Note: the PDK is modified. The flow below ran on IHP SG13G2 with a modified .lib file, in which the cells' delays, pin capacitances and power were randomly rescaled. The results are therefore not those of the original IHP SG13G2. The other PDK files (.lef, .gds, wire RC) are unchanged.

[config.mk]
export PLATFORM = ihp-sg13g2
export DESIGN_NAME = stopwatch_ctrl
export DESIGN_NICKNAME = d
export VERILOG_FILES = /design/src/rtl/stopwatch_ctrl.sv
export SDC_FILE = /design/constraint.sdc
export NUM_CORES = 1
export LEC_CHECK = 0
export ABC_AREA = 0
export BUFFER_PORTS_ARGS = -buffer_cell sg13g2_buf_1
export CORE_MARGIN = 20
export CORE_UTILIZATION = 60
export DETAILED_ROUTE_END_ITERATION = 10
export GPL_TIMING_DRIVEN = 0
export LIB_FILES = /design/modified/sg13g2_stdcell_typ_1p20V_25C.lib
export PLACE_DENSITY = 0.88
export SYNTH_ARGS = -nofsm -noshare
export SYNTH_HDL_FRONTEND = slang
export SYNTH_SLANG_ARGS = --single-unit
[constraint.sdc]
create_clock -name clk -period 4.45 [get_ports clk]
set_clock_uncertainty 0.2 [all_clocks]
set_input_delay 0.89 -clock clk [delete_from_list [all_inputs] [get_ports clk]]
set_output_delay 0.89 -clock clk [all_outputs]
set_load 0.01 [all_outputs]
[src/rtl/stopwatch_ctrl.sv]
// Start/stop/lap sequencer for a 4-digit BCD counter.
// Prescaled count ticks, clear pulses, lap freeze and saturation at 9999.
module stopwatch_ctrl #(
    parameter int TICK_DIV = 100000,
    parameter int PS_W     = 17
) (
    input  logic       clk,
    input  logic       rst,
    input  logic       btn_ss,
    input  logic       btn_lr,
    input  logic [3:0] cnt_bcd1,
    input  logic [3:0] cnt_bcd2,
    input  logic [3:0] cnt_bcd3,
    input  logic [3:0] cnt_bcd4,
    output logic       cnt_en,
    output logic       cnt_clr,
    output logic [3:0] disp_bcd1,
    output logic [3:0] disp_bcd2,
    output logic [3:0] disp_bcd3,
    output logic [3:0] disp_bcd4,
    output logic [2:0] state,
    output logic       ovf
);

    typedef enum logic [2:0] {
        S_IDLE   = 3'd0,
        S_RUN    = 3'd1,
        S_LAP    = 3'd2,
        S_PAUSED = 3'd3,
        S_OVF    = 3'd4
    } state_t;

    localparam logic [PS_W-1:0] PS_TC = PS_W'(TICK_DIV - 1);

    state_t          cur;
    state_t          nxt;
    logic [PS_W-1:0] ps;
    logic [PS_W-1:0] ps_nxt;
    logic            ss_d;
    logic            lr_d;
    logic            ss_evt;
    logic            lr_evt;
    logic            running;
    logic            tick;
    logic            at_max;
    logic            ovf_tick;
    logic            en_nxt;
    logic            clr_nxt;
    logic            lap_load;
    logic [15:0]     cnt_val;
    logic [15:0]     lap;
    logic [15:0]     disp;

    assign cnt_val  = {cnt_bcd4, cnt_bcd3, cnt_bcd2, cnt_bcd1};
    assign ss_evt   = btn_ss & ~ss_d;
    assign lr_evt   = btn_lr & ~lr_d;
    assign running  = (cur == S_RUN) || (cur == S_LAP);
    assign tick     = running && (ps == PS_TC);
    assign at_max   = (cnt_val == 16'h9999);
    assign ovf_tick = tick & at_max;

    always_ff @(posedge clk or posedge rst) begin
        if (rst) begin
            cur <= S_IDLE;
        end else begin
            cur <= nxt;
        end
    end

    always_comb begin
        nxt = cur;
        unique case (cur)
            S_IDLE: begin
                if (ss_evt) nxt = S_RUN;
            end
            S_RUN: begin
                if (ovf_tick)    nxt = S_OVF;
                else if (ss_evt) nxt = S_PAUSED;
                else if (lr_evt) nxt = S_LAP;
            end
            S_LAP: begin
                if (ovf_tick)    nxt = S_OVF;
                else if (ss_evt) nxt = S_PAUSED;
                else if (lr_evt) nxt = S_RUN;
            end
            S_PAUSED: begin
                if (ss_evt)      nxt = S_RUN;
                else if (lr_evt) nxt = S_IDLE;
            end
            S_OVF: begin
                if (lr_evt && !ss_evt) nxt = S_IDLE;
            end
            default: nxt = S_IDLE;
        endcase
    end

    // A clear accompanies every lap/reset press outside RUN and LAP.
    always_comb begin
        en_nxt   = tick & ~at_max;
        clr_nxt  = 1'b0;
        lap_load = 1'b0;
        ps_nxt   = '0;
        unique case (cur)
            S_IDLE, S_PAUSED, S_OVF: begin
                clr_nxt = lr_evt & ~ss_evt;
            end
            S_RUN: begin
                lap_load = lr_evt & ~ss_evt & ~ovf_tick;
            end
            default: ;
        endcase
        if (running) begin
            ps_nxt = tick ? '0 : ps + 1'b1;
        end else if (cur == S_PAUSED) begin
            ps_nxt = ps;
        end
    end

    always_ff @(posedge clk or posedge rst) begin
        if (rst) begin
            ss_d    <= 1'b0;
            lr_d    <= 1'b0;
            ps      <= '0;
            cnt_en  <= 1'b0;
            cnt_clr <= 1'b0;
            lap     <= '0;
            disp    <= '0;
        end else begin
            ss_d    <= btn_ss;
            lr_d    <= btn_lr;
            ps      <= ps_nxt;
            cnt_en  <= en_nxt;
            cnt_clr <= clr_nxt;
            if (lap_load) lap <= cnt_val;
            disp    <= (cur == S_LAP) ? lap : cnt_val;
        end
    end

    assign disp_bcd1 = disp[3:0];
    assign disp_bcd2 = disp[7:4];
    assign disp_bcd3 = disp[11:8];
    assign disp_bcd4 = disp[15:12];
    assign state     = cur;
    assign ovf       = (cur == S_OVF);

endmodule

[ihp-sg13g2_excerpts/config.mk]
# Excerpt of ihp-sg13g2/config.mk
# The design's config.mk overrides what is set with ?=.
export DONT_USE_CELLS += \
sg13g2_lgcp_1 \
sg13g2_sighold \
sg13g2_slgcp_1 \
sg13g2_dfrbp_2
export IO_PLACER_V ?= Metal2
export IO_PLACER_H ?= Metal3
export CORE_MARGIN ?= 17.5
export PLACE_DENSITY ?= 0.65
export MIN_ROUTING_LAYER    ?= Metal2
export MAX_ROUTING_LAYER    ?= Metal5
[ihp-sg13g2_excerpts/tech.lef]
# Excerpt of ihp-sg13g2/lef/sg13g2_tech.lef
LAYER Metal2
  TYPE ROUTING ;
  DIRECTION VERTICAL ;
  PITCH 0.48 ;
  WIDTH 0.20 ;
END Metal2
LAYER Metal3
  TYPE ROUTING ;
  DIRECTION HORIZONTAL ;
  PITCH 0.42 ;
  WIDTH 0.20 ;
END Metal3
LAYER Metal4
  TYPE ROUTING ;
  DIRECTION VERTICAL ;
  PITCH 0.48 ;
  WIDTH 0.20 ;
END Metal4
LAYER Metal5
  TYPE ROUTING ;
  DIRECTION HORIZONTAL ;
  PITCH 0.42 ;
  WIDTH 0.20 ;
END Metal5
# Excerpt of ihp-sg13g2/lef/sg13g2_stdcell.lef
SITE CoreSite
  CLASS CORE ;
  SIZE 0.48 BY 3.78 ;
END CoreSite
[ihp-sg13g2_excerpts/setRC.tcl]
# Excerpt of ihp-sg13g2/setRC.tcl
# Resistance in kohm and capacitance in pF, per um of wire. Final timing uses extracted values instead.
set_layer_rc -layer Metal2 -resistance 2.53519E-03 -capacitance 1.69121E-04
set_layer_rc -layer Metal3 -resistance 1.54329E-03 -capacitance 1.82832E-04
set_layer_rc -layer Metal4 -resistance 6.31424E-04 -capacitance 1.66454E-04
set_layer_rc -layer Metal5 -resistance 6.84051E-04 -capacitance 8.57431E-05
set_wire_rc -signal -resistance 2.07259E-03 -capacitance 1.73072E-04
set_wire_rc -clock -resistance 2.48603E-03 -capacitance 1.44812E-04
[ihp-sg13g2_excerpts/modified/cells.lib]
/* Modified .lib (not the original IHP SG13G2 values) */
/* Excerpt of the modified library that the flow read. Cells: for some kinds of gate, the type with
   the most instances after synthesis (run 1). Some cells of the worst setup path after synthesis
   (run 1) are included. Delay tables are given for some arcs of that path, cut to the rows and
   columns near its slews and loads. Where several tables fit an arc's edges, the slowest sets its
   delay; tables that set no delay on this path are left out. Further tables are examples, with
   their first few index points only. Everything else is left out. */
/* /design/modified/sg13g2_stdcell_typ_1p20V_25C.lib (modified) */
library (sg13g2_stdcell_typ_1p20V_25C) {
  delay_model : table_lookup;
  capacitive_load_unit (1,pf);
  leakage_power_unit : "1pW";
  time_unit : "1ns";
  voltage_unit : "1V";
  nom_voltage : 1.2;
  power_lut_template (POWER_7x7ds1) {
    variable_1 : input_transition_time;
    variable_2 : total_output_net_capacitance;
  }
  lu_table_template (TIMING_DELAY_7x7ds1) {
    variable_1 : input_net_transition;
    variable_2 : total_output_net_capacitance;
  }
  power_lut_template (passive_POWER_7x1ds1) {
    variable_1 : input_transition_time;
  }
  cell (sg13g2_a21oi_1) {
    area : 9.072;
    cell_leakage_power : 88.1473;
    pin (Y) {
      direction : "output";
      function : "!((A1*A2)+B1)";
      timing () {
        related_pin : "A1";
        timing_sense : negative_unate;
        timing_type : combinational;
        cell_rise (TIMING_DELAY_7x7ds1) {
          index_1 ("0.0186, 0.0966, 0.174");
          index_2 ("0.001, 0.0234");
          values ( \
            "0.0581686, 0.221592", \
            "0.0900833, 0.261841", \
            "0.107553, 0.29568" \
          );
        }
      }
    }
    pin (A1) {
      direction : "input";
      capacitance : 0.00316462;
    }
    pin (A2) {
      direction : "input";
      capacitance : 0.00320196;
    }
    pin (B1) {
      direction : "input";
      capacitance : 0.0030222;
    }
  }
  cell (sg13g2_and2_1) {
    area : 9.072;
    cell_leakage_power : 64.6767;
    pin (X) {
      direction : "output";
      function : "(A*B)";
      timing () {
        related_pin : "A";
        timing_sense : positive_unate;
        timing_type : combinational;
        cell_rise (TIMING_DELAY_7x7ds1) {
          index_1 ("0.0186, 0.0966");
          index_2 ("0.001, 0.0234, 0.039");
          values ( \
            "0.0855238, 0.174256, 0.230633", \
            "0.127048, 0.217036, 0.273315" \
          );
        }
      }
    }
    pin (A) {
      direction : "input";
      capacitance : 0.00195777;
    }
    pin (B) {
      direction : "input";
      capacitance : 0.00195281;
    }
  }
  cell (sg13g2_buf_1) {
    area : 7.2576;
    cell_leakage_power : 81.6346;
    pin (X) {
      direction : "output";
      function : "A";
    }
    pin (A) {
      direction : "input";
      capacitance : 0.00196915;
    }
  }
  cell (sg13g2_buf_16) {
    area : 45.36;
    pin (X) {
      direction : "output";
      function : "A";
      timing () {
        related_pin : "A";
        timing_sense : positive_unate;
        timing_type : combinational;
        cell_rise (TIMING_DELAY_7x7ds1) {
          index_1 ("0.0186, 0.0966");
          index_2 ("0.001, 0.3744, 0.624");
          values ( \
            "0.0996259, 0.231297, 0.309725", \
            "0.166626, 0.300421, 0.378684" \
          );
        }
      }
    }
    pin (A) {
      direction : "input";
      capacitance : 0.0148334;
    }
  }
  cell (sg13g2_dfrbpq_1) {
    area : 48.9888;
    cell_leakage_power : 469.675;
    pin (Q) {
      direction : "output";
      function : "IQ";
      timing () {
        related_pin : "CLK";
        timing_sense : non_unate;
        timing_type : rising_edge;
        cell_rise (TIMING_DELAY_7x7ds1) {
          index_1 ("0.0186, 0.0966, 0.174");
          index_2 ("0.001, 0.0234");
          values ( \
            "0.165691, 0.234849", \
            "0.205516, 0.275284", \
            "0.232725, 0.302365" \
          );
        }
      }
    }
    pin (CLK) {
      direction : "input";
      capacitance : 0.00279738;
      internal_power () {
        rise_power (passive_POWER_7x1ds1) {
          index_1 ("0.0186, 0.0966, 0.174");
          values ( \
            "0.00950025, 0.00916803, 0.00919073" \
          );
        }
      }
    }
    pin (D) {
      direction : "input";
      capacitance : 0.00143382;
    }
    pin (RESET_B) {
      direction : "input";
      capacitance : 0.00513753;
    }
    ff (IQ,IQN) {
      clear : "RESET_B'";
      clocked_on : "CLK";
      next_state : "D";
    }
  }
  cell (sg13g2_inv_1) {
    area : 5.4432;
    cell_leakage_power : 59.223;
    pin (Y) {
      direction : "output";
      function : "!(A)";
      timing () {
        related_pin : "A";
        timing_sense : negative_unate;
        timing_type : combinational;
        cell_fall (TIMING_DELAY_7x7ds1) {
          index_1 ("0.0186, 0.0966");
          index_2 ("0.001, 0.0234");
          values ( \
            "0.0286327, 0.103893", \
            "0.0571452, 0.169704" \
          );
        }
      }
    }
    pin (A) {
      direction : "input";
      capacitance : 0.00240866;
    }
  }
  cell (sg13g2_mux2_1) {
    area : 18.144;
    cell_leakage_power : 147.803;
    pin (X) {
      direction : "output";
      function : "(!S*A0)+(S*A1)";
      timing () {
        related_pin : "S";
        timing_sense : negative_unate;
        timing_type : combinational;
        when : "(A0 * !A1)";
        cell_fall (TIMING_DELAY_7x7ds1) {
          index_1 ("0.0186, 0.0966");
          index_2 ("0.001, 0.0234");
          values ( \
            "0.128905, 0.190356", \
            "0.159953, 0.221337" \
          );
        }
      }
      internal_power () {
        related_pin : "S";
        rise_power (POWER_7x7ds1) {
          index_1 ("0.0186, 0.0966");
          index_2 ("0.001, 0.0234, 0.039");
          values ( \
            "0.00989368, 0.0103085, 0.0103385", \
            "0.00979412, 0.0101879, 0.0102516" \
          );
        }
      }
    }
    pin (A0) {
      direction : "input";
      capacitance : 0.00211322;
    }
    pin (A1) {
      direction : "input";
      capacitance : 0.0021923;
    }
    pin (S) {
      direction : "input";
      capacitance : 0.00383824;
    }
  }
  cell (sg13g2_nand2_1) {
    area : 7.2576;
    cell_leakage_power : 62.5591;
    pin (Y) {
      direction : "output";
      function : "!(A*B)";
    }
    pin (A) {
      direction : "input";
      capacitance : 0.00216445;
    }
    pin (B) {
      direction : "input";
      capacitance : 0.00223359;
    }
  }
  cell (sg13g2_nand4_1) {
    area : 10.8864;
    pin (Y) {
      direction : "output";
      function : "!(A*B*C*D)";
      timing () {
        related_pin : "B";
        timing_sense : negative_unate;
        timing_type : combinational;
        cell_fall (TIMING_DELAY_7x7ds1) {
          index_1 ("0.174, 0.3294");
          index_2 ("0.001, 0.0234");
          values ( \
            "0.188324, 0.5079", \
            "0.231734, 0.59793" \
          );
        }
      }
    }
    pin (A) {
      direction : "input";
      capacitance : 0.00215327;
    }
    pin (B) {
      direction : "input";
      capacitance : 0.00225775;
    }
    pin (C) {
      direction : "input";
      capacitance : 0.0022718;
    }
    pin (D) {
      direction : "input";
      capacitance : 0.00224951;
    }
  }
  cell (sg13g2_nor2_1) {
    area : 7.2576;
    cell_leakage_power : 46.4372;
    pin (Y) {
      direction : "output";
      function : "!(A+B)";
      internal_power () {
        related_pin : "B";
        rise_power (POWER_7x7ds1) {
          index_1 ("0.0186, 0.0966, 0.174");
          index_2 ("0.001, 0.0234, 0.039");
          values ( \
            "0.00180351, 0.00214083, 0.00214286", \
            "0.00173615, 0.00193633, 0.001965", \
            "0.00186057, 0.00191847, 0.00193384" \
          );
        }
      }
    }
    pin (A) {
      direction : "input";
      capacitance : 0.00264539;
    }
    pin (B) {
      direction : "input";
      capacitance : 0.00253958;
    }
  }
  cell (sg13g2_nor4_1) {
    area : 10.8864;
    pin (Y) {
      direction : "output";
      function : "!(A+B+C+D)";
      timing () {
        related_pin : "A";
        timing_sense : negative_unate;
        timing_type : combinational;
        cell_rise (TIMING_DELAY_7x7ds1) {
          index_1 ("0.0186, 0.0966");
          index_2 ("0.001, 0.0234");
          values ( \
            "0.193503, 0.638945", \
            "0.235739, 0.682484" \
          );
        }
      }
    }
    pin (A) {
      direction : "input";
      capacitance : 0.00259847;
    }
    pin (B) {
      direction : "input";
      capacitance : 0.00261261;
    }
    pin (C) {
      direction : "input";
      capacitance : 0.00258593;
    }
    pin (D) {
      direction : "input";
      capacitance : 0.00246435;
    }
  }
  cell (sg13g2_o21ai_1) {
    area : 9.072;
    cell_leakage_power : 100.046;
    pin (Y) {
      direction : "output";
      function : "!((A1+A2)*B1)";
      timing () {
        related_pin : "A1";
        timing_sense : negative_unate;
        timing_type : combinational;
        cell_rise (TIMING_DELAY_7x7ds1) {
          index_1 ("0.0966, 0.174");
          index_2 ("0.001, 0.0234");
          values ( \
            "0.168766, 0.453177", \
            "0.201575, 0.502264" \
          );
        }
      }
    }
    pin (A1) {
      direction : "input";
      capacitance : 0.00256238;
    }
    pin (A2) {
      direction : "input";
      capacitance : 0.00253886;
    }
    pin (B1) {
      direction : "input";
      capacitance : 0.00243932;
    }
  }
  cell (sg13g2_or2_1) {
    area : 9.072;
    cell_leakage_power : 58.5964;
    pin (X) {
      direction : "output";
      function : "(A+B)";
      timing () {
        related_pin : "A";
        timing_sense : positive_unate;
        timing_type : combinational;
        cell_rise (TIMING_DELAY_7x7ds1) {
          index_1 ("0.0186, 0.0966, 0.174");
          index_2 ("0.001, 0.0234, 0.039");
          values ( \
            "0.0648217, 0.140692, 0.19064", \
            "0.10756, 0.184032, 0.234041", \
            "0.135122, 0.212594, 0.262555" \
          );
        }
      }
    }
    pin (A) {
      direction : "input";
      capacitance : 0.00254281;
    }
    pin (B) {
      direction : "input";
      capacitance : 0.00236603;
    }
  }
  cell (sg13g2_xor2_1) {
    area : 14.5152;
    cell_leakage_power : 133.068;
    pin (X) {
      direction : "output";
      function : "(A^B)";
      timing () {
        related_pin : "A";
        timing_sense : non_unate;
        timing_type : combinational;
        cell_rise (TIMING_DELAY_7x7ds1) {
          index_1 ("0.0186, 0.0966");
          index_2 ("0.001, 0.0234, 0.039");
          values ( \
            "0.103945, 0.337481, 0.497428", \
            "0.154591, 0.396068, 0.556536" \
          );
        }
      }
    }
    pin (A) {
      direction : "input";
      capacitance : 0.0042515;
    }
    pin (B) {
      direction : "input";
      capacitance : 0.00380035;
    }
  }
}
(results with the modified .lib)
Yosys cells after proc, flatten, opt, wreduce, memory -nomap -nowiden. Cells that the tools add are included.

Bits in registers: 56. Input bits: 20. Output and inout port bits: 22. Word-level logic and storage cells: 56.

$add $sub $neg: 1. Eq/ne operators: 12. Mux-type cells: 17. Bitwise gates (word level): 11. Reductions and logical operators: 7.

Operators by type and width (count): 17-bit two-way mux (3); 3-bit two-way mux (10); 17-bit by 1-bit adder with 17-bit output (second input constant) (1); 17-bit equality test (second input constant) (1); 16-bit equality test (second input constant) (1); 16-bit two-way mux (1); 3-bit case mux with 5 select lines (1); 4-bit inequality test (second input constant) (2); 1-bit AND (6); 3-bit by 2-bit equality test with 1-bit output (second input constant) (2); 1-bit NOT (5); 5-bit AND reduction (1); 2-bit inequality test (second input constant) (2); 3-bit by 1-bit equality test with 1-bit output (second input constant) (1); 3-bit equality test (second input constant) (1); 3-bit logical NOT (1); 3-bit inequality test (second input constant) (1); 3-bit OR reduction (1); 1-bit logical AND (2); 1-bit two-way mux (2); 2-bit by 1-bit inequality test with 1-bit output (second input constant) (1); 1-bit logical NOT (1); 1-bit logical OR (1).

Longest topological paths before layout. Gate-level depths: netlist (run 1).

Word-level depth: 7. Gate-level depth with buffers: 8. Depth with buffers taken out: 5.

Worst setup path after synthesis (run 1). OpenSTA, ideal clock, no wires.

Path kind: in2reg. From: in cnt_bcd2[3]. To: reg lap[0]. Library setup time: 0.128 ns. Arrival: 2.254 ns. Data required time: 4.122 ns. Slack: 1.867 ns. Stages on the path: 7. Buffers on the path: 2. Cells stage by stage: inv_1 nor4_1 nand4_1 o21ai_1 buf_8 buf_16 mux2_1.

Longest elaborated chain between the ends: 5.

RTL lines: start, declared (RTL line 12) `input logic [3:0] cnt_bcd2,`; 16-bit equality test (RTL line 59) `assign at_max = (cnt_val == 16'h9999);`; 1-bit AND (RTL line 60) `assign ovf_tick = tick & at_max;`; 1-bit NOT (RTL line 108) `lap_load = lr_evt & ~ss_evt & ~ovf_tick;`; 1-bit AND (RTL line 108); 1-bit two-way mux (RTL line 103) `unique case (cur)`; end signal, assigned (RTL line 134) `if (lap_load) lap <= cnt_val;`; end, declared (RTL line 51) `logic [15:0] lap;`.

No other way between the ends. A chain may end at the register's enable or synchronous reset.

Worst setup path after layout (run 1).
From: in cnt_bcd1[2]. To: reg lap[7].

Longest elaborated chain between the ends: 5.

RTL lines: start, declared (RTL line 11) `input logic [3:0] cnt_bcd1,`; 16-bit equality test (RTL line 59); 1-bit AND (RTL line 60); 1-bit NOT (RTL line 108); 1-bit AND (RTL line 108); 1-bit two-way mux (RTL line 103).

No other way between the ends.

The excerpt's cells in the synthesized netlist (run 1).
Cells by type: dfrbpq_1 (count 56, total area 2743.4 µm²); nor2_1 (count 25, total area 181.4 µm²); mux2_1 (count 24, total area 435.5 µm²); nand2_1 (count 19, total area 137.9 µm²); inv_1 (count 13, total area 70.8 µm²); o21ai_1 (count 11, total area 99.8 µm²); xor2_1 (count 10, total area 145.2 µm²); nand4_1 (count 9, total area 98.0 µm²); a21oi_1 (count 9, total area 81.6 µm²); nor4_1 (count 5, total area 54.4 µm²); and2_1 (count 5, total area 45.4 µm²); buf_1 (count 4, total area 29.0 µm²); or2_1 (count 3, total area 27.2 µm²); buf_16 (count 1, total area 45.4 µm²); types not in the excerpt (15) (count 41, total area 529.8 µm²); all cells (count 235, total area 4724.7 µm²).

Cell delays on the worst setup path before layout (run 1). OpenSTA, ideal clock, no wires.

Path kind: in2reg. Arrival at the input port: 0.8900 ns.

Arc by arc: inv_1 (pins A->Y, transitions rise->fall, input slew 0.0000 ns, fanout 2, load capacitance 0.0051 pF, cell delay 0.0340 ns, output arrival 0.9240 ns); nor4_1 (pins A->Y, transitions fall->rise, input slew 0.0271 ns, fanout 2, load capacitance 0.0043 pF, cell delay 0.2633 ns, output arrival 1.1874 ns); nand4_1 (pins B->Y, transitions rise->fall, input slew 0.2240 ns, fanout 1, load capacitance 0.0025 pF, cell delay 0.2246 ns, output arrival 1.4119 ns); o21ai_1 (pins A1->Y, transitions fall->rise, input slew 0.1497 ns, fanout 1, load capacitance 0.0076 pF, cell delay 0.2780 ns, output arrival 1.6900 ns); buf_8 (pins A->X, transitions rise->rise, input slew 0.2334 ns, fanout 7, load capacitance 0.0383 pF, cell delay 0.2624 ns, output arrival 1.9524 ns); buf_16 (pins A->X, transitions rise->rise, input slew 0.0742 ns, fanout 10, load capacitance 0.0387 pF, cell delay 0.1609 ns, output arrival 2.1133 ns); mux2_1 (pins S->X, transitions rise->fall, input slew 0.0464 ns, fanout 1, load capacitance 0.0014 pF, cell delay 0.1412 ns, output arrival 2.2545 ns).

Arrival: 2.2545 ns. Data required time: 4.1218 ns. Slack: 1.8674 ns.

(results with the modified .lib)
==> impl_metrics.csv, run 1 <==
group,metric,value,unit
run_status,status,"finished clean",
setup_path,critPathSlowestCell,"nor4_1",
yosys,synth_cells,235,
detailed_routing,first_pass_iters,4,
floorplanning,die_area,16570,sq um
sta,setup_tns,0,ps
sta,relSlewSlack,0.8169,
setup_path,cp.arrival,3110,ps
clocking,htreeDepth,3,
layout,layout-drive-gt1-share,0.07000,
global_route,grt_pass1_vias,1947,
global_route,grt_pass1_wl,12710,microns
placement,gp_congestion,0.5013,
clocking,post-cts-setup-buffer-count,0,
detailed_routing,postRouteAntennaNets,0,
pwr,combinationalPowerShare,0.207,
sta,tightestPinTransition,459.2,ps
setup_path,cpPeakStageDelay,460,ps
min_path,min_from,"lap[14]",
floorplanning,die-width,128.7,microns
floorplanning,start_util,0.6433,
clocking,ctsHoldBuffers,0,
yosys,yosysSeqAreaShare,0.5806,
clocking,cts_resized,0,
sta,fmax,335.8,MHz
yosys,yosysWarnings,1,
detailed_routing,drt-initial-drc-count,94,
sta,min_period,2978,ps
setup_path,worstRegToRegCells,9,
detailed_routing,drc,0,
global_route,grt.total_usage,0.07070,
setup_path,worstPathCellList,"buf_1, nor4_1, nand4_1, o21ai_1, buf_8, buf_16, buf_1, mux2_1",
placement,dp_slack,976.8,ps
setup_path,worstSetupEndpointType,"register",
yosys,synth_nets,255,
setup_path,crit_fanout,8,
detailed_routing,post_drt_wl_per_cell,26.46,microns
min_path,hold_depth,1,
sta,drv_fanout,0,
layout,antenna_cells,0,
setup_path,cp_num_buf_inv,4,
floorplanning,fp-row-count,22,
clocking,root_buffer,"buf_4",
yosys,synth_area,4725,sq um
sta,timing.final.crit_share,0.6692,
setup_path,cp.depth,8,
pwr,power.density,227.9,nW/um^2
clocking,clk_latency,450,ps
layout,area_growth,11.37,%
global_route,antenna_found_initial,0,
detailed_routing,drt-total-wl,7937,microns
setup_path,startpoint_type,"input pin",
pwr,clockPowerShare,0.159,
setup_path,startpoint,"cnt_bcd1[2]",
sta,setup_ws,1472,ps
layout,fillers,315,
sta,setup_viol,0,
min_path,hold_path_class,"register to register",
clocking,cts_buffers,9,
floorplanning,num_io_pins,42,
layout,nNetsFinal,322,
detailed_routing,via_per_inst,6.137,
pwr,power_leakage,123.6,nW
sta,hold_viol_final,0,
clocking,cts.path.max_buffers,2,
yosys,synth-seq-cells,56,
pwr,p_seq_frac,0.634,
setup_path,regToRegStartpoint,"ps[5]",
placement,port_buffers,41,
detailed_routing,vias,1841,
setup_path,critPathTopFamily,"buffers and inverters",
clocking,clock-sinks,56,
pwr,p_int,0.0009496,W
global_route,grt_max_degree,9,
sta,slew_viol_final,0,
pwr,peakVddDrop,0.001956,V
placement,place_hpwl,6263,microns
setup_path,ff2ff_setup_slack,1520,ps
yosys,avgSynthCellArea,20.11,sq um
run,maxCapViolCount,0,
setup_path,worstSetupPathType,"input pin to register",
pwr,swShare,0.2082,
pwr,p_sw,0.0002497,W
floorplanning,core,7345,sq um
clocking,cts.reportedPaths.clkPinSlew,90,ps
setup_path,crit_required,4590,ps
yosys,synth.distinct_cells,29,
global_route,overflow,0,
sta,rsz0062_at_grt,"no",
floorplanning,chipHeight,128.7,microns
clocking,cts_tree,"done",
floorplanning,nWellTaps,0,
setup_path,crit_top_cell,"buf_1",
cells by family (layout without fill, tap and decap cells):
kind of cell              count (synthesis)  count (layout)  synth area share
xor gates and xnor gates                 12              12           0.03687
buffers and inverters                    21              86           0.04263
DFF                                      56              56            0.5806
muxes                                    29              29            0.1133
and+or+nand+nor                          94              94            0.1805
AOI/OAI and AO/OA                        23              23           0.04608
cells in the mapped netlist:
cell,count,area (sq um)
a21o_1,2,25.40
a21oi_1,9,81.65
a22oi_1,1,10.85
and2_1,5,45.36
and3_1,2,25.40
and4_1,3,43.55
buf_1,4,29.03
buf_16,1,45.36
buf_2,1,9.072
buf_8,2,47.17
dfrbpq_1,56,2743
inv_1,13,70.76
mux2_1,24,435.5
mux2_2,5,99.79
nand2_1,19,137.9
nand2b_1,6,54.43
nand3_1,7,63.50
nand3b_1,1,12.70
nand4_1,9,97.98
nor2_1,25,181.4
nor2_2,1,10.89
nor2b_1,1,9.072
nor3_1,5,45.36
nor4_1,5,54.43
nor4_2,2,43.55
o21ai_1,11,99.79
or2_1,3,27.22
xnor2_1,2,29.03
xor2_1,10,145.2
power by group through the flow:
stage          Clock, W  Sequential (W)  Combinational (W)
2_1_floorplan         0        0.000774           0.000162
3_3_place_gp          0        0.000771           0.000231
5_1_grt        0.000211        0.000769           0.000275
4_1_cts        0.000196        0.000759           0.000250
6_report       0.000191        0.000760           0.000249
3_5_place_dp          0        0.000775           0.000248
registers in the layout, summed over array words and instances (netlist names):
| register | cells |
|---|---|
| lap | 16 |
| cnt_clr | 1 |
| ps | 17 |
| state | 3 |
| lr_d | 1 |
| cnt_en | 1 |
| ss_d | 1 |
| disp | 16 |
layout by cell type (no fill, tap or decap), types with 9 or more instances in the layout:
master / Yosys / routed
nor2_1: 25 / 25
buf_1: 4 / 60
a21oi_1: 9 / 9
xor2_1: 10 / 10
nand2_1: 19 / 19
o21ai_1: 11 / 11
dfrbpq_1: 56 / 56
mux2_1: 24 / 24
inv_1: 13 / 13
nand4_1: 9 / 9
buf_4: 0 / 9
routing by layer:
metal   vias to the layer above  GRT usage  wire [microns]
Metal3                       26     0.1086            3388
Metal2                      831     0.1831            4462
Metal1                      984          -               -
Metal4                        0          0              87
Metal5                        -          0               0
area by class of cell:
class                   count  area [sq um]  share of cell area
multi-input cells         158          1780              0.3383
plain buffers               8         130.6             0.02483
flip-flops and latches     56          2743              0.5214
repair buffers             56         406.4             0.07724
inverters                  13         70.76             0.01345
clock buffers               9         130.6             0.02483
worst paths after layout:
check	to
worst max-delay path	lap[7]
min in group asynchronous	ps[2]
max in group asynchronous	cnt_clr
worst min-delay path	disp[14]
worst max register to register	lap[7]
worst min register to register	disp[14]
per-stage QoR:
stage / cells / hold WS [ps] / power [W] / instance area [sq um] / utilization
after detailed placement: 291 / 104.7 / 0.001023 / 5131 / 0.6986
after global placement: 276 / 102.4 / 0.001002 / 5022 / 0.6838
final: 300 / 128.8 / 0.001199 / 5262 / 0.7164
after global routing: 300 / 141.1 / 0.001255 / 5262 / 0.7164
after floorplan: 235 / 98.72 / 0.0009360 / 4725 / -
after CTS: 300 / 130.4 / 0.001206 / 5262 / 0.7164
worst reg2reg max path: cells and delay by family, from the launching register on:
kind                   cells  stage delay (ps)
AND/OR/NAND/NOR            3              820
buffers and inverters      4             1010
multiplexers               1              230
flip-flops                 1              220
AO/OA/AOI/OAI              1              340
Note: power is estimated with default switching activity, not from simulation.
==> run 2, diff against run 1 <==
- CORE_UTILIZATION: 60 -> 56
- PLACE_DENSITY: 0.88 -> 0.83
- clock period: 4.45 -> 2.8 ns (I/O delays scaled with it)
(results with the modified .lib)
==> impl_metrics.csv, run 2 (same netlist as run 1, synthesis figures left out) <==
group,metric,value,unit
detailed_routing,wl_metal3,3480,microns
layout,area_growth,12.33,%
layout,fillers,371,
floorplanning,die-width,131.9,microns
pwr,power_leakage,149.1,nW
setup_path,cp.arrival,2750,ps
setup_path,worstSetupPathType,"register to register",
pwr,peakVddDrop,0.003595,V
floorplanning,fp-row-count,23,
placement,port_buffers,41,
global_route,grt_pass1_wl,11750,microns
floorplanning,core,7971,sq um
global_route,grt.total_usage,0.06075,
layout,nNetsFinal,327,
clocking,cts_buffers,9,
detailed_routing,highest_layer,"Metal4",
floorplanning,num_io_pins,42,
layout,mostFrequentLayoutCell,"buf_1",
sta,timing.final.crit_share,0.9359,
detailed_routing,metal4RoutedLength,78,microns
sta,hold_ws,55.83,ps
placement,gp_congestion,0.5009,
detailed_routing,first_pass_iters,4,
clocking,cts_tree,"done",
clocking,cts.reportedPaths.clkPinSlew,90,ps
detailed_routing,drt-initial-drc-count,160,
detailed_routing,vias,1867,
min_path,hold_depth,1,
sta,fmax,381.6,MHz
detailed_routing,via_per_inst,6.121,
detailed_routing,post_drt_wl_per_cell,24.80,microns
clocking,clk_latency,450,ps
global_route,grt_pass1_vias,1942,
placement,place_hpwl,5865,microns
layout,antenna_cells,0,
sta,slew_viol_final,0,
setup_path,worstSetupEndpointType,"register",
detailed_routing,postRouteAntennaNets,0,
clocking,clock-sinks,56,
sta,drv_fanout,0,
floorplanning,die_area,17380,sq um
run_status,status,"finished clean",
sta,rsz0062_at_grt,"no",
global_route,grt_max_degree,9,
sta,tightestPinTransition,434.4,ps
detailed_routing,drt-total-wl,7563,microns
clocking,root_buffer,"buf_4",
sta,min_period,2620,ps
global_route,overflow,0,
clocking,htreeDepth,3,
setup_path,crit_required,2930,ps
sta,setup_viol,0,
setup_path,worstRegToRegCells,9,
pwr,power.density,357.7,nW/um^2
sta,hold_viol_final,0,
detailed_routing,drc,0,
run,maxCapViolCount,0,
floorplanning,start_util,0.5928,
layout,largest_reg_flops,17,
min_path,hold_path_class,"input pin to register",
placement,place_inst,291,
layout,layout-drive-gt1-share,0.07541,
setup_path,startpoint_type,"register",
floorplanning,nWellTaps,0,
layout,final_cell_mix,"buf_1, dfrbpq_1, nor2_1",
sta,relSlewSlack,0.8268,
clocking,cts.path.max_buffers,2,
layout,regMostFlops,"ps",
layout,layoutNonFillerInstCount,305,
setup_path,crit_fanout,8,
global_route,antenna_found_initial,0,
floorplanning,chipHeight,131.9,microns
clocking,ctsHoldBuffers,0,
detailed_routing,metal2Wirelength,4005,microns
layout,reg_top3,"ps (17), disp (16), lap (16)",
run 2: cell types whose count changed in the layout (fill, tap and decap cells not counted):
cell / delta
buf_1: +3
buf_2: +1
buf_4: +1
run 2: stage by stage:
step | area (sq um) | utilization | setup slack [ps] | TNS [ps] | total power (W)
after global routing | 5307 | 0.6658 | 18.20 | 0 | 0.001980
after floorplan | 4725 | - | 387.4 | 0 | 0.001488
after global placement | 5022 | 0.6301 | -151.4 | -7847 | 0.001594
after CTS | 5264 | 0.6604 | 31.98 | 0 | 0.001908
after detailed placement | 5131 | 0.6438 | -306.0 | -2390 | 0.001617
final | 5307 | 0.6658 | 179.5 | 0 | 0.001898
run 2: final timing paths:
| check | from | slack [ps] | endpoint |
|---|---|---|---|
| worst max-delay path | ps[5] | 180 | lap[6] |
| worst min-delay path | btn_ss | 60 | ss_d |
| worst max register to register | ps[5] | 180 | lap[6] |
| worst min register to register | lap[8] | 140 | disp[8] |
| max in group asynchronous | rst | 940 | lap[5] |
| min in group asynchronous | rst | 440 | lap[11] |
run 2: cell type report:
class	instances	area, sq um	share of cell area
flip-flops and latches	56	2743	0.5169
multi-input cells	158	1780	0.3354
repair buffers	61	451.8	0.08513
clock buffers	9	130.6	0.02462
plain buffers	8	130.6	0.02462
inverters	13	70.76	0.01333
run 2: report_power, final:
part / switching [W] / internal, W / total, W
sequential: 0.0000565 / 0.00115 / 0.00121
combinational: 0.000176 / 0.000216 / 0.000392
clock: 0.000154 / 0.000147 / 0.000301
run 2: layer usage:
metal   global-route usage  up-vias
Metal5                   0        -
Metal4                   0        0
Metal3             0.09765       16
Metal2              0.1520      855
Metal1                   -      996
run 2: repair_timing:
| action | 4_1_cts | 5_1_grt |
|---|---|---|
| endpoints found under the setup margin | 8 | 8 |
| cloned | 0 | 0 |
| resized for setup | 1 | 2 |
| pin swaps | 0 | 2 |
| setup buffers | 0 | 5 |
run 2: critical path, cell delays in order (launching register included):
cell	delay, ps
dfrbpq_1	220
buf_2	190
or2_1	160
nor4_2	300
nand4_1	300
o21ai_1	330
buf_8	260
buf_16	150
buf_4	220
mux2_1	180
==> run 3, diff against run 2 <==
- CORE_MARGIN: 20 -> default
(results with the modified .lib)
==> impl_metrics.csv, run 3 (same netlist as run 1, synthesis figures left out) <==
group,metric,value,unit
setup_path,worstPathCellList,"buf_1, or2_1, nor4_2, nand4_1, o21ai_1, buf_8, buf_16, buf_2, mux2_1",
global_route,overflow,0,
layout,nNetsFinal,327,
sta,hold_viol_final,0,
pwr,clockPowerShare,0.160,
sta,tightestPinTransition,449.6,ps
floorplanning,die-width,126.9,microns
min_path,hold_path_class,"input pin to register",
pwr,p_int,0.001510,W
layout,antenna_cells,0,
global_route,grt_pass1_vias,1936,
sta,fmax,381.8,MHz
setup_path,cpPeakStageDelay,320,ps
detailed_routing,postRouteAntennaNets,0,
setup_path,critPathTopFamily,"buffers and inverters",
clocking,cts.reportedPaths.clkPinSlew,90,ps
sta,setup_viol,0,
clocking,cts.path.max_buffers,2,
setup_path,worstSetupEndpointType,"register",
sta,drv_fanout,0,
detailed_routing,highest_layer,"Metal4",
layout,final_cell_mix,"buf_1, dfrbpq_1, nor2_1",
placement,dp_slack,-411.3,ps
pwr,power.density,358.4,nW/um^2
sta,setup_ws,181.0,ps
layout,layout-drive-gt1-share,0.07213,
detailed_routing,via_per_inst,6.121,
layout,area_growth,12.17,%
pwr,p_seq_frac,0.634,
detailed_routing,drc,0,
setup_path,worstRegToRegCells,9,
pwr,p_sw,0.0003888,W
floorplanning,chipHeight,126.9,microns
run_status,status,"finished clean",
sta,slew_viol_final,0,
clocking,clk_latency,460,ps
pwr,swShare,0.2047,
detailed_routing,metal2Wirelength,4107,microns
sta,timing.final.crit_share,0.9353,
detailed_routing,drt-total-wl,7648,microns
detailed_routing,wl_metal3,3366,microns
pwr,peakVddDrop,0.003091,V
global_route,grt_pass1_wl,12280,microns
min_path,hold_depth,1,
sta,rsz0062_at_grt,"no",
sta,setup_tns,0,ps
setup_path,critPathSlowestCell,"nand4_1",
setup_path,cp.depth,9,
setup_path,crit_fanout,8,
placement,gp_congestion,0.4937,
floorplanning,num_io_pins,42,
placement,place_hpwl,5947,microns
run,maxCapViolCount,0,
detailed_routing,metal4RoutedLength,173,microns
clocking,htreeDepth,3,
global_route,antenna_found_initial,0,
layout,mostFrequentLayoutCell,"buf_1",
setup_path,worstSetupPathType,"register to register",
floorplanning,die_area,16090,sq um
layout,reg_top3,"ps (17), disp (16), lap (16)",
setup_path,cp.arrival,2750,ps
clocking,cts_tree,"done",
pwr,power_leakage,144.5,nW
detailed_routing,post_drt_wl_per_cell,25.08,microns
sta,min_period,2619,ps
pwr,combinationalPowerShare,0.206,
global_route,grt.total_usage,0.06992,
detailed_routing,first_pass_iters,4,
floorplanning,nWellTaps,0,
sta,relSlewSlack,0.8207,
clocking,root_buffer,"buf_4",
clocking,clock-sinks,56,
placement,port_buffers,41,
layout,regMostFlops,"ps",
detailed_routing,drt-initial-drc-count,150,
clocking,cts_buffers,9,
detailed_routing,vias,1867,
setup_path,startpoint_type,"register",
global_route,grt_max_degree,9,
setup_path,cp_num_buf_inv,4,
floorplanning,core,7929,sq um
floorplanning,start_util,0.5959,
layout,largest_reg_flops,17,
floorplanning,fp-row-count,23,
setup_path,crit_required,2930,ps
## run 3: cell types whose count changed in the layout (fill, tap and decap cells not counted)
cell,change
buf_1,+1
buf_4,-1
## run 3: final cells by class
class / count / area [sq um]
Sequential cell: 56 / 2743
Timing Repair Buffer: 61 / 444.5
Clock buffer: 9 / 130.6
Fill cell: 386 / 2629
Inverter: 13 / 70.76
Buffer: 8 / 130.6
Multi-Input combinational cell: 158 / 1780
## run 3: through the flow
step	area, sq um	utilization	cells	hold WS (ps)	power [W]
final	5300	0.6684	305	52.59	0.001899
after global routing	5300	0.6684	305	20.36	0.001993
after CTS	5271	0.6648	301	47.35	0.001909
after global placement	5022	0.6334	276	101.8	0.001592
after floorplan	4725	-	235	98.72	0.001488
after detailed placement	5138	0.6481	292	105.6	0.001617
## run 3: what timing repair did
action	4_1_cts	5_1_grt
setup buffers	0	4
gates resized for setup	1	0
setup endpoints to repair	8	8
hold buffers	0	0
pin swaps	0	3
## run 3: routing by layer
| metal | vias up | global-route usage |
|---|---|---|
| Metal3 | 25 | 0.1059 |
| Metal1 | 997 | - |
| Metal5 | - | 0 |
| Metal2 | 845 | 0.1820 |
| Metal4 | 0 | 0.0008865 |
## run 3: worst reg2reg max path, delay by kind of cell, from the launching register on
family,cells,stage delay (ps)
and+or+nand+nor,3,710
AOI/OAI and AO/OA,1,320
muxes,1,190
buffers and inverters,4,880
DFF,1,210
## run 3: power groups by stage
stage | sequential, W | clock [W] | combinational [W]
4_1_cts | 0.00120 | 0.000310 | 0.000394
6_report | 0.00120 | 0.000304 | 0.000391
5_1_grt | 0.00122 | 0.000339 | 0.000436
3_3_place_gp | 0.00122 | 0 | 0.000368
2_1_floorplan | 0.00123 | 0 | 0.000258
3_5_place_dp | 0.00123 | 0 | 0.000390
## run 3: final timing paths
kind	from	slack [ps]	endpoint
setup / recovery	ps[5]	180	lap[7]
hold / removal	btn_ss	50	ss_d
setup reg to reg	ps[5]	180	lap[7]
hold reg to reg	lap[10]	120	disp[10]
max in group asynchronous	rst	650	disp[7]
min in group asynchronous	rst	680	lap[4]
